### src/rtl/spi_frame_ctrl.sv
// spi_frame_ctrl: frame-level glue between the SPI byte shifter and the stepgen/IO datapath.
// Readback is snapshotted at frame start; received bytes land in shadows and commit only on full frames.
module spi_frame_ctrl #(
    parameter int PW        = 21,
    parameter int VW        = 12,
    parameter int O         = 9,
    parameter int I         = 13,
    parameter int T         = 4,
    parameter int FRAME_LEN = 20,
    parameter int WDT_BIT   = 6
) (
    input  logic            clk,
    input  logic            rst_n,
    input  logic            ssel_start,
    input  logic            ssel_end,
    input  logic            byte_rx,
    input  logic [7:0]      rx_data,
    input  logic [4*PW-1:0] pos_in,
    input  logic [I-1:0]    din,
    input  logic [15:0]     rpm,
    output logic [7:0]      tx_data,
    output logic [4*VW-1:0] vel,
    output logic [O-1:0]    dout,
    output logic [T-1:0]    dirtime,
    output logic [T-1:0]    steptime,
    output logic [1:0]      tap,
    output logic            spol,
    output logic [7:0]      pwm,
    output logic            commit,
    output logic            wdt_kick,
    output logic            frame_err,
    output logic [7:0]      err_cnt
);

    localparam int         NSHADOW     = 13;
    localparam logic [4:0] CNT_MAX     = 5'd31;
    localparam logic [4:0] FRAME_LEN_C = 5'(FRAME_LEN);

    typedef enum logic [1:0] {S_IDLE, S_RECV, S_COMMIT} state_t;

    state_t          state_q;
    logic [4:0]      byte_cnt_q;
    logic [4:0]      byte_cnt_d;
    logic [4:0]      cnt_inc;
    logic [PW-1:0]   pos_snap_q [4];
    logic [I-1:0]    din_snap_q;
    logic [15:0]     rpm_snap_q;
    logic [7:0]      shadow_q [NSHADOW];
    logic            shadow_we;
    logic            frame_full;
    logic [7:0]      err_cnt_q;
    logic [7:0]      err_cnt_inc;

    logic [4*VW-1:0] vel_q;
    logic [4*VW-1:0] vel_dec;
    logic [O-1:0]    dout_q;
    logic [T-1:0]    dirtime_q;
    logic [T-1:0]    steptime_q;
    logic [1:0]      tap_q;
    logic            spol_q;
    logic [7:0]      pwm_q;
    logic            commit_q;
    logic            wdt_kick_q;
    logic            frame_err_q;

    logic [7:0]      tx_data_d;
    logic [PW-1:0]   tx_pos;

    // Count as it will stand after this cycle, so a byte coinciding with ssel_end still counts.
    assign cnt_inc     = (byte_cnt_q == CNT_MAX) ? CNT_MAX : byte_cnt_q + 5'd1;
    assign byte_cnt_d  = byte_rx ? cnt_inc : byte_cnt_q;
    assign frame_full  = (byte_cnt_d >= FRAME_LEN_C);
    assign shadow_we   = (state_q == S_RECV) && byte_rx && !ssel_start;
    assign err_cnt_inc = (err_cnt_q == 8'hFF) ? 8'hFF : err_cnt_q + 8'd1;

    always_ff @(posedge clk or negedge rst_n) begin
        if (!rst_n) begin
            for (int k = 0; k < NSHADOW; k++) shadow_q[k] <= '0;
        end else if (shadow_we) begin
            for (int k = 0; k < NSHADOW; k++) begin
                if (byte_cnt_q == 5'(k)) shadow_q[k] <= rx_data;
            end
        end
    end

    for (genvar gi = 0; gi < 4; gi++) begin : g_vel
        assign vel_dec[gi*VW +: VW] = {shadow_q[2*gi+1][VW-9:0], shadow_q[2*gi]};
    end

    always_ff @(posedge clk or negedge rst_n) begin
        if (!rst_n) begin
            state_q     <= S_IDLE;
            byte_cnt_q  <= '0;
            for (int k = 0; k < 4; k++) pos_snap_q[k] <= '0;
            din_snap_q  <= '0;
            rpm_snap_q  <= '0;
            err_cnt_q   <= '0;
            vel_q       <= '0;
            dout_q      <= '0;
            dirtime_q   <= '0;
            steptime_q  <= '0;
            tap_q       <= '0;
            spol_q      <= 1'b0;
            pwm_q       <= '0;
            commit_q    <= 1'b0;
            wdt_kick_q  <= 1'b0;
            frame_err_q <= 1'b0;
        end else begin
            commit_q    <= 1'b0;
            wdt_kick_q  <= 1'b0;
            frame_err_q <= 1'b0;
            case (state_q)
                S_IDLE: begin
                    if (ssel_start) begin
                        state_q    <= S_RECV;
                        byte_cnt_q <= '0;
                        for (int k = 0; k < 4; k++) pos_snap_q[k] <= pos_in[k*PW +: PW];
                        din_snap_q <= din;
                        rpm_snap_q <= rpm;
                    end
                end
                S_RECV: begin
                    if (ssel_start) begin
                        // Missed end of the previous frame: drop it and start over.
                        frame_err_q <= 1'b1;
                        err_cnt_q   <= err_cnt_inc;
                        byte_cnt_q  <= '0;
                        for (int k = 0; k < 4; k++) pos_snap_q[k] <= pos_in[k*PW +: PW];
                        din_snap_q  <= din;
                        rpm_snap_q  <= rpm;
                    end else begin
                        byte_cnt_q <= byte_cnt_d;
                        if (ssel_end) begin
                            if (frame_full) begin
                                state_q    <= S_COMMIT;
                                commit_q   <= 1'b1;
                                wdt_kick_q <= shadow_q[9][WDT_BIT];
                            end else begin
                                state_q     <= S_IDLE;
                                frame_err_q <= 1'b1;
                                err_cnt_q   <= err_cnt_inc;
                            end
                        end
                    end
                end
                S_COMMIT: begin
                    state_q    <= S_IDLE;
                    vel_q      <= vel_dec;
                    dout_q     <= {shadow_q[9][O-9:0], shadow_q[8]};
                    spol_q     <= shadow_q[10][7];
                    dirtime_q  <= shadow_q[10][T-1:0];
                    tap_q      <= shadow_q[11][7:6];
                    steptime_q <= shadow_q[11][T-1:0];
                    pwm_q      <= shadow_q[12];
                end
                default: state_q <= S_IDLE;
            endcase
        end
    end

    assign tx_pos = pos_snap_q[byte_cnt_q[3:2]];

    always_comb begin
        tx_data_d = '0;
        if (state_q != S_IDLE) begin
            if (byte_cnt_q >= 5'd20) begin
                tx_data_d = {3'b000, byte_cnt_q};
            end else if (byte_cnt_q >= 5'd16) begin
                case (byte_cnt_q[1:0])
                    2'd0:    tx_data_d = din_snap_q[7:0];
                    2'd1:    tx_data_d = 8'(din_snap_q[I-1:8]);
                    2'd2:    tx_data_d = rpm_snap_q[7:0];
                    default: tx_data_d = rpm_snap_q[15:8];
                endcase
            end else begin
                case (byte_cnt_q[1:0])
                    2'd0:    tx_data_d = tx_pos[7:0];
                    2'd1:    tx_data_d = tx_pos[15:8];
                    2'd2:    tx_data_d = 8'(tx_pos[PW-1:16]);
                    default: tx_data_d = 8'd0;
                endcase
            end
        end
    end

    assign tx_data   = tx_data_d;
    assign vel       = vel_q;
    assign dout      = dout_q;
    assign dirtime   = dirtime_q;
    assign steptime  = steptime_q;
    assign tap       = tap_q;
    assign spol      = spol_q;
    assign pwm       = pwm_q;
    assign commit    = commit_q;
    assign wdt_kick  = wdt_kick_q;
    assign frame_err = frame_err_q;
    assign err_cnt   = err_cnt_q;

endmodule
### config.mk
export PLATFORM = ihp-sg13g2
export DESIGN_NAME = spi_frame_ctrl
export DESIGN_NICKNAME = d
export VERILOG_FILES = /design/src/rtl/spi_frame_ctrl.sv
export SDC_FILE = /design/constraint.sdc
export NUM_CORES = 1
export LEC_CHECK = 0
export ABC_AREA = 1
export BUFFER_PORTS_ARGS = -buffer_cell sg13g2_buf_2
export CORE_AREA = 24 24 181 262
export DETAILED_ROUTE_END_ITERATION = 10
export DIE_AREA = 0 0 205 286
export GPL_ROUTABILITY_DRIVEN = 0
export PLACE_DENSITY = 0.86
export SLEW_MARGIN = 0
export SYNTH_ARGS = -nofsm -noshare
export SYNTH_HDL_FRONTEND = slang
export SYNTH_SLANG_ARGS = --single-unit
### constraint.sdc
create_clock -name clk -period 2.1 [get_ports clk]
set_clock_uncertainty 0.05 [all_clocks]
set_input_delay 0.105 -clock clk [delete_from_list [all_inputs] [get_ports clk]]
set_output_delay 0.105 -clock clk [all_outputs]
set_load 0.01 [all_outputs]
==> results of run 1 <==
[through the flow]
step | worst slack, ns | power [uW] | hold slack, ns
finish | 0.106 | 13700 | 0.0245
global route | 0.0156 | 14000 | 0.00691
CTS | 0.0865 | 13600 | 0.0000618
detailed placement | 0.422 | 8890 | 0.231
global placement | 0.457 | 8840 | 0.227
floorplan | 0.977 | 8470 | 0.152
[metal layers]
metal	vias up	part of all wire, %
Metal3	386	40
Metal5	-	0.0019
Metal2	4514	53
Metal4	2	6.5
Metal1	4511	-
[synth_stat cells, types with 8 or more instances]
cell      number  area (um2)
buf_1         25         181
buf_4          9         131
nor3_1         8        72.6
buf_2         17         154
nor2_1        40         290
dfrbpq_1     284       13900
nor2b_1       30         272
nand2_2        9        98.0
nand2_1      131         951
o21ai_1       85         771
a22oi_1       28         304
nand3_1       31         281
inv_1         24         131
mux2_1       189        3430
a21oi_1       30         272
[cell families (layout without fill, tap and decap cells)]
kind of cell,Yosys count,in the layout,synth area share (%)
xor+xnor,4,4,0.267
compound gates,150,150,6.62
simple gates,265,265,9.84
buf+inv,90,535,3.68
mux,189,189,15.7
flops,284,284,63.9
[worst max-delay path by stage]
| stage | start | end | slack, ns | cells after the start |
|---|---|---|---|---|
| 2_1_floorplan | state_q[0] | shadow_q[64] | 0.98 | 9 |
| 5_1_grt | byte_cnt_q[0] | tx_data[4] | 0.02 | 8 |
| 3_3_place_gp | byte_cnt_q[1] | tx_data[0] | 0.46 | 8 |
| 6_report | byte_cnt_q[0] | tx_data[4] | 0.11 | 8 |
| 3_5_place_dp | byte_cnt_q[2] | tx_data[4] | 0.42 | 9 |
| 4_1_cts | byte_cnt_q[2] | tx_data[4] | 0.09 | 9 |
[worst max-delay path, delay by kind of cell (launching register included)]
family | cells | cell delay [ns]
simple gates | 2 | 0.38
buf+inv | 4 | 0.72
compound gates | 2 | 0.21
flops | 1 | 0.23
[layout make-up]
class	count	area (um2)	share of cell area [%]
timing repair buffer	451	4740	16.9
sequential	284	13900	49.7
inverter	34	218	0.778
clock inverter	1	10.9	0.0389
multi-input combinational	608	7080	25.3
clock buffer	49	2030	7.24
[flip-flops by register name, summed over array words and instances (netlist names)]
signal / count
dirtime: 4
din_snap_q: 13
dout: 9
commit: 1
shadow_q: 77
byte_cnt_q: 5
rpm_snap_q: 16
pwm: 8
steptime: 4
wdt_kick: 1
err_cnt: 8
spol: 1
pos_snap_q: 84
state_q: 2
tap: 2
vel: 48
frame_err: 1
[timing repair]
item	CTS	global route
endpoints found under the setup margin	0	8
endpoints found under the hold margin	116	0
gates resized for setup	0	2
hold buffers	115	0
[power by group through the flow]
stage / clock (uW) / combinational, uW / sequential, uW
global route: 4840 / 1090 / 8050
floorplan: 0 / 478 / 7990
finish: 4650 / 1020 / 8020
detailed placement: 0 / 830 / 8060
CTS: 4620 / 975 / 8000
global placement: 0 / 798 / 8040
==> run metrics, run 1 <==
status=finished, final reports clean; Die Ht=286 um; commonest non-fill, non-tap cell in the layout=dfrbpq_1; Clock Tree Root=buf_8; Synth Area per Inst=22.2 um2; area growth from synthesis to layout=28.5%; kind of start point of the critical path=register; required time of the critical path=1.95 ns; drt drc=0; highest clock rate=502 MHz; type of the tightest min-delay check=in -> reg; CTS tree=built; starting density of the core=59.2%; I/O Buffers=220; Yosys reg bits=284; final wirelength=52,000 um; Hold Path End=shadow_q[97]; max cap viols=0; DRT iter0 DRCs=744; Synth Cell Area=0.0218 mm2; syn_nets=1,108; WL Metal3=20,900 um; Slew Viols, Final=0; drt first pass iters=5; final antenna-violating net count=0; cells along the critical path=inv_1, nor2_1, buf_1, inv_1, a21oi_1, nor2_1, a21oi_1, buf_2; max incr delay on CP=0.32 ns; Die X=205 um; drt wl/cell=36.5 um; ys flop type=dfrbpq_1; share of layout cells above drive strength 1=21.4%; clock-pin slew on the worst setup and hold paths=0.03 ns; post-route core utilization=76.1%; # IOs=221; sequential fraction of the synthesis area=63.9%; most frequent cells in the layout=dfrbpq_1, buf_2, mux2_1; Rows=62; max-fanout violation count=0; cts bufs inserted=45; vias in the first global route=9,539; first-pass GRT wire length=76,400 um; Die Area=0.0586 mm2; reg2reg start=byte_cnt_q[3]; Metal3 Use GR=16.3%; Core Region=0.0368 mm2; CP Capture Type=output pin; Flop pwr share=58.6%; NumNets Final=1,550; r2r setup slk=0.34 ns; Comb pwr share=7.4%; Post-CTS Setup Inserts=0; vias=9,413; Metal2 Use GR=30.8%; Worst Tran Pin Value=0.361 ns; GRT Total Usage=11.6%; setup TNS=0 ns; Metal4 WL=3380 um; Placement Cell Area=0.0241 mm2; largest net degree at the start of global routing=9; GRT busiest layer=Metal2; hold_sp=rx_data[1]; maximum VDD drop=10.4 mV; Tap Count=0; Leakage Power=0.828 uW; final instance area=0.0280 mm2; yosys warns=1; Critical Path AT=1.84 ns; Critical Path Fanout Max=8; # setup viols final=0; initial antenna violation count=0; Routed Metal2 length=27,800 um; Period minus WS final=1.99 ns; Setup CP Type=reg -> out; via/cell ratio=6.60; Clk pwr share=34.0%; Internal=11,400 uW; Non-Filler Instances=1,427; Slowest cell on crit path=nor2_1; switch share=16.6%; Reg2Reg Depth=6; distinct cell type count after synthesis=29; DP Cell Count=1,262; Worst-Skew Late Latency=0.30 ns; pwr dens=489 mW/mm2; CTS Buffer Depth=3; Final Hold Viols=0; CTS sink cnt=284; period utilisation layout=94.9%; grt total ovfl=0; FILL cells=1,279; diode count=0; Mapped Cells=982; # H-tree levels=3; worst hold path depth=3; max_slew headroom=85.6%; FF-to-FF End=shadow_q[84]; RSZ-0062 raised after global routing=false; Post-DP HPWL=34,800 um; switching power=2270 uW; grt Metal4 use=1.32%
Power figures use the tool's default switching activity.
==> inputs of run 2 (changes only) <==
--- a/config.mk
+++ b/config.mk
@@ -5,11 +5,10 @@
 export SDC_FILE = /design/constraint.sdc
 export NUM_CORES = 1
 export LEC_CHECK = 0
-export ABC_AREA = 1
 export BUFFER_PORTS_ARGS = -buffer_cell sg13g2_buf_2
-export CORE_AREA = 24 24 181 262
+export CORE_AREA = 24 24 295 163
 export DETAILED_ROUTE_END_ITERATION = 10
-export DIE_AREA = 0 0 205 286
+export DIE_AREA = 0 0 319 187
 export GPL_ROUTABILITY_DRIVEN = 0
 export PLACE_DENSITY = 0.86
 export SLEW_MARGIN = 0
==> run 2 against run 1 <==
- critical path depth shrank 1
- sequential power decreased by 1%
- largest cell class unchanged
- clock power about the same
==> run metrics, run 2 <==
status=finished, final reports clean; Die Area=0.0597 mm2 (+1.7%); Setup CP Type=reg -> out; Synth Cell Area=0.0218 mm2 (about the same); drt wl/cell=39.3 um (+7.7%); vias=7,892 (-16%); largest net degree at the start of global routing=9 (unchanged); CP Buf/Inv Count=4 (unchanged); distinct cell type count after synthesis=32 (+10%); Slew Viols, Final=0 (unchanged); via/cell ratio=6.41 (-2.8%); most frequent CP cell=buf_1; I/O Buffers=220 (unchanged); sequential fraction of the synthesis area=63.8% (about the same); final instance area=0.0282 mm2 (+0.88%); max_slew headroom=76.6% (-9.0 points); # IOs=221 (unchanged); largest area contributor in the netlist=dfrbpq_1; Rows=36 (-42%); Yosys reg bits=284 (unchanged); Synth Area per Inst=28.0 um2 (+26%); # H-tree levels=3 (unchanged); required time of the critical path=1.95 ns (about the same); kind of start point of the critical path=register; RSZ-0062 raised after global routing=false; Die Ht=187 um (-35%); largest reg by FF count=pos_snap_q; Post-DP HPWL=35,100 um (+0.75%); starting density of the core=59.2% (about the same); GRT busiest layer=Metal2; max cap viols=0 (unchanged); clock-pin slew on the worst setup and hold paths=0.03 ns (about the same); final antenna-violating net count=0 (unchanged); crit-path leading delay family=buffers and inverters; GRT Total Usage=10.5% (-1.1 points); CTS Buffer Depth=3 (unchanged); Slowest cell on crit path=nor2_1; Leakage Power=0.829 uW (about the same); WL Metal3=23,300 um (+12%); final wirelength=48,300 um (-7.1%); cells along the critical path=buf_1, buf_1, buf_1, nor2_1, a21oi_1, a221oi_1, buf_2; maximum VDD drop=7.40 mV (-29%); DRT iter0 DRCs=432 (-42%); area growth from synthesis to layout=29.5%; Synth top area share=63.8% (about the same); max-fanout violation count=0 (unchanged); setup TNS=0 ns (unchanged); Placement Cell Area=0.0242 mm2 (+0.73%); period utilisation layout=92.4% (-2.6 points); CTS tree=built; Routed Metal2 length=24,100 um (-13%); diode count=0 (unchanged); Critical Path Fanout Max=6 (-2); share of layout cells above drive strength 1=25.3% (+3.9 points); most frequent cell after synthesis=dfrbpq_1; Critical Path AT=1.78 ns (-0.06 ns); # setup viols final=0 (unchanged); Clock Tree Root=buf_8; Mapped Cells=778 (-21%); Metal2 Use GR=24.1% (-6.7 points); Tap Count=0 (unchanged); drt drc=0 (unchanged); Area contributors post-synth=dfrbpq_1, mux2_1, mux4_1; Die X=319 um (+56%); top post-synthesis cells by count=dfrbpq_1, mux2_1, buf_2, mux4_1, nor2_1; syn_nets=904 (-18%); cts bufs inserted=45 (unchanged); pwr dens=479 mW/mm2 (-2.0%); CP Capture Type=output pin; grt Metal4 use=0.125% (-1.2 points); grt total ovfl=0 (unchanged); Worst-Skew Late Latency=0.30 ns (about the same); CTS sink cnt=284 (unchanged); Worst Tran Pin Value=0.586 ns (+0.225 ns); max incr delay on CP=0.25 ns (-0.07 ns); yosys warns=1 (unchanged); commonest non-fill, non-tap cell in the layout=dfrbpq_1; Period minus WS final=1.94 ns (-0.0542 ns); NumNets Final=1,354 (-13%); Core Region=0.0368 mm2 (+0.15%); Metal4 WL=907 um (-73%); Largest register FFs=84 (unchanged); Metal3 Use GR=18.5% (+2.2 points); initial antenna violation count=0 (unchanged); most frequent cells in the layout=dfrbpq_1, mux2_1, buf_2; ys flop type=dfrbpq_1; type of the tightest min-delay check=in -> reg; drt first pass iters=4 (-1); first-pass GRT wire length=71,000 um (-7.1%); highest clock rate=516 MHz (+2.8%); Final Hold Viols=0 (unchanged); vias in the first global route=8,815 (-7.6%)
run 2: cell types whose count changed after synthesis, sizes merged, moves of 20 or more:
cell | before | now
inv | 34 | 6
mux4 | 0 | 24
nand3 | 31 | 8
nand2 | 140 | 17
o21ai | 85 | 6
nor2 | 46 | 22
a22oi | 28 | 8
nor2b | 31 | 6
mux2 | 189 | 278
run 2: final timing paths:
path	start	end	slack, ns	cells after the start
max in group asynchronous	rst_n	pos_snap_q[76]	0.82	5
setup reg to reg	state_q[1]	pos_snap_q[82]	0.35	6
setup / recovery	byte_cnt_q[0]	tx_data[4]	0.16	7
hold reg to reg	shadow_q[30]	wdt_kick	0.22	1
hold / removal	ssel_start	byte_cnt_q[3]	0.03	4
min in group asynchronous	rst_n	vel[22]	0.35	2
run 2: tightest hold or removal path, stage by stage:
cell	delay, ns
buf_2	0.11
a21oi_1	0.05
nor2_1	0.06
nor2_1	0.04
run 2: stage by stage:
stage | util (%) | total power, uW | hold slack [ns] | cells | worst slack [ns]
after CTS | 76.6 | 13500 | 0.0144 | 1231 | 0.103
after floorplan | - | 8340 | 0.152 | 778 | 0.895
final | 76.6 | 13500 | 0.0337 | 1231 | 0.160
after detailed placement | 65.8 | 8750 | 0.214 | 1062 | 0.349
after global routing | 76.6 | 13800 | 0.0177 | 1231 | 0.0478
after global placement | 65.8 | 8720 | 0.212 | 1060 | 0.522
run 2: metal layers:
metal   vias to the layer above  share of wire, %
Metal1                     3976                 -
Metal2                     3785                50
Metal3                      129                48
Metal4                        2               1.9
Metal5                        -            0.0021
run 2: timing repair:
item                                    CTS  global route
endpoints found under the hold margin   134             0
endpoints found under the setup margin    1             1
hold buffers                            119             0
gates resized for setup                   1             1
setup buffers                             0             0
run 2: cell type report:
type,count,area (um2)
sequential,284,13900
fill,1230,8610
multi-input combinational,430,7220
timing repair buffer,461,5020
clock buffer,49,2030
inverter,6,34.5
clock inverter,1,10.9
run 2: report_power, final:
group,internal (uW),switching (uW)
Clock,3080,1590
Combinational,547,389
Sequential,7740,186
Total,11400,2170
run 2: kinds of logic after synthesis:
group	share of synthesized area, %
AOI/OAI and AO/OA	1.85
buffers and inverters	3.07
DFF	63.8
muxes	27.3
and+or+nand+nor	3.96
==> inputs of run 3 (changes only) <==
--- a/config.mk
+++ b/config.mk
@@ -6,11 +6,11 @@
 export NUM_CORES = 1
 export LEC_CHECK = 0
 export BUFFER_PORTS_ARGS = -buffer_cell sg13g2_buf_2
-export CORE_AREA = 24 24 295 163
+export CORE_AREA = 24 24 389 210
 export DETAILED_ROUTE_END_ITERATION = 10
-export DIE_AREA = 0 0 319 187
+export DIE_AREA = 0 0 413 234
 export GPL_ROUTABILITY_DRIVEN = 0
-export PLACE_DENSITY = 0.86
+export PLACE_DENSITY = 0.51
 export SLEW_MARGIN = 0
 export SYNTH_ARGS = -nofsm -noshare
 export SYNTH_HDL_FRONTEND = slang
==> run 3 against run 2 <==
- worst hold slack better by 0.013 ns
- utilization is 34 points lower
- combinational power is 4.0% lower
- via count is 3.2% lower
- largest cell class unchanged
- largest power group unchanged
==> run metrics, run 3 (synthesis gave the netlist of run 2 again) <==
status=finished, final reports clean; CTS Buffer Depth=3 (unchanged); Clk pwr share=36.4% (+1.9 points); Core Region=0.0662 mm2 (+80%); drt first pass iters=4 (unchanged); first-pass GRT wire length=71,100 um (+0.18%); share of layout cells above drive strength 1=24.6% (-0.69 points); I/O Buffers=220 (unchanged); vias in the first global route=8,678 (-1.6%); max_slew headroom=81.1% (+4.5 points); RSZ-0062 raised after global routing=false; Die X=413 um (+29%); max incr delay on CP=0.31 ns (+0.06 ns); Slowest cell on crit path=buf_1; Critical Path Fanout Max=8 (+2); via/cell ratio=6.26 (-2.4%); # IOs=221 (unchanged); commonest non-fill, non-tap cell in the layout=dfrbpq_1; kind of start point of the critical path=register; DP Cell Count=1,056 (-0.56%); clock-pin slew on the worst setup and hold paths=0.02 ns (about the same); CTS tree=built; Rows=48 (+33%); most frequent cells in the layout=dfrbpq_1, mux2_1, buf_2; diode count=0 (unchanged); post-route core utilization=42.6% (-34 points); Final Hold Viols=0 (unchanged); Die Area=0.0966 mm2 (+62%); CTS sink cnt=284 (unchanged); Post-DP HPWL=37,700 um (+7.4%); Post-CTS Setup Inserts=0 (unchanged); Slew Viols, Final=0 (unchanged); drt drc=0 (unchanged); largest reg by FF count=pos_snap_q; largest net degree at the start of global routing=9 (unchanged); GRT Total Usage=6.52% (-4.0 points); max cap viols=0 (unchanged); Worst-Skew Late Latency=0.27 ns (-0.03 ns); drt wl/cell=40.1 um (+2.1%); cts bufs inserted=45 (unchanged); highest clock rate=531 MHz (+3.0%); # setup viols final=0 (unchanged); Internal=11,700 uW (+2.7%); max-fanout violation count=0 (unchanged); cells along the critical path=buf_1, buf_1, mux4_1, mux2_1, nand2_1, o21ai_1, buf_2; Setup CP Type=reg -> out; pwr dens=491 mW/mm2 (+2.5%); grt total ovfl=0 (unchanged); DRT iter0 DRCs=323 (-25%); Comb pwr share=6.5% (-0.4 points); final wirelength=49,000 um (+1.3%); area growth from synthesis to layout=29.4% (about the same); NumNets Final=1,344 (-0.74%); type of the tightest min-delay check=in -> reg; total power=13,900 uW (+2.5%); required time of the critical path=1.95 ns (about the same); Leakage Power=2.62 uW (+220%); Die Ht=234 um (+25%); CP Capture Type=output pin; switching power=2190 uW (+0.93%); Critical Path AT=1.73 ns (-0.05 ns); final antenna-violating net count=0 (unchanged); Worst Tran Pin Value=0.473 ns (-0.113 ns); most frequent CP cell=buf_1; period utilisation layout=89.7% (-2.7 points); # H-tree levels=3 (unchanged); initial antenna violation count=0 (unchanged); Post-CTS Resized=0 (-1); Non-Filler Instances=1,221 (-0.81%); Tap Count=0 (unchanged); starting density of the core=32.9% (-26 points); Flop pwr share=57.1% (-1.5 points); Largest register FFs=84 (unchanged); setup TNS=0 ns (unchanged); switch share=15.8% (-0.24 points); Period minus WS final=1.88 ns (-0.0560 ns); Clock Tree Root=buf_16; hold_ws=0.0469 ns (+0.0133 ns); maximum VDD drop=6.47 mV (-12%); vias=7,638 (-3.2%)
==> run 3: metrics by stage <==
step / setup slack, ns / instance area, um2
2_1_floorplan: 0.895 / 21800
3_3_place_gp: 0.482 / 24100
3_5_place_dp: 0.463 / 24100
4_1_cts: 0.157 / 28200
5_1_grt: 0.0610 / 28200
6_report: 0.216 / 28200
==> run 3: worst paths after layout <==
path	endpoint	depth (start not counted)	slack (ns)	start
worst min-delay path	shadow_q[0]	2	0.05	rx_data[0]
worst min register to register	wdt_kick	1	0.22	shadow_q[30]
max in group asynchronous	pos_snap_q[77]	4	1.20	rst_n
worst max-delay path	tx_data[7]	7	0.22	byte_cnt_q[2]
min in group asynchronous	vel[2]	2	0.18	rst_n
worst max register to register	pos_snap_q[63]	5	0.50	state_q[1]
==> run 3: timing repair <==
action,4_1_cts,5_1_grt
setup endpoints to repair,0,0
hold endpoints to repair,115,0
hold buffers,115,0
==> run 3: worst max-delay path: cells and delay by family, from the launching register on <==
kind / cells / cell delay [ns]
flops: 1 / 0.20
buf+inv: 3 / 0.69
mux: 2 / 0.44
compound gates: 1 / 0.09
simple gates: 1 / 0.05
==> run 3: cell type report <==
class                      instances  area, um2
clock buffer                      49       2220
clock inverter                     1       10.9
fill                            3735      38000
inverter                           6       34.5
multi-input combinational        430       7220
sequential                       284      13900
timing repair buffer             451       4810
==> run 3: power groups by stage <==
stage | Combinational [uW] | Sequential [uW] | Clock [uW]
floorplan | 428 | 7910 | 0
global placement | 765 | 7980 | 0
detailed placement | 772 | 7980 | 0
CTS | 912 | 7930 | 5120
global route | 978 | 7950 | 5310
finish | 899 | 7920 | 5050
==> run 3: metal layers <==
layer	routed length (um)	global-route usage, %	part of all wire (%)	vias up
Metal4	882	0.131	1.8	0
Metal5	0	0	0	-
Metal2	30300	18.1	62	3605
Metal3	17800	8.83	36	71
Metal1	-	-	-	3962
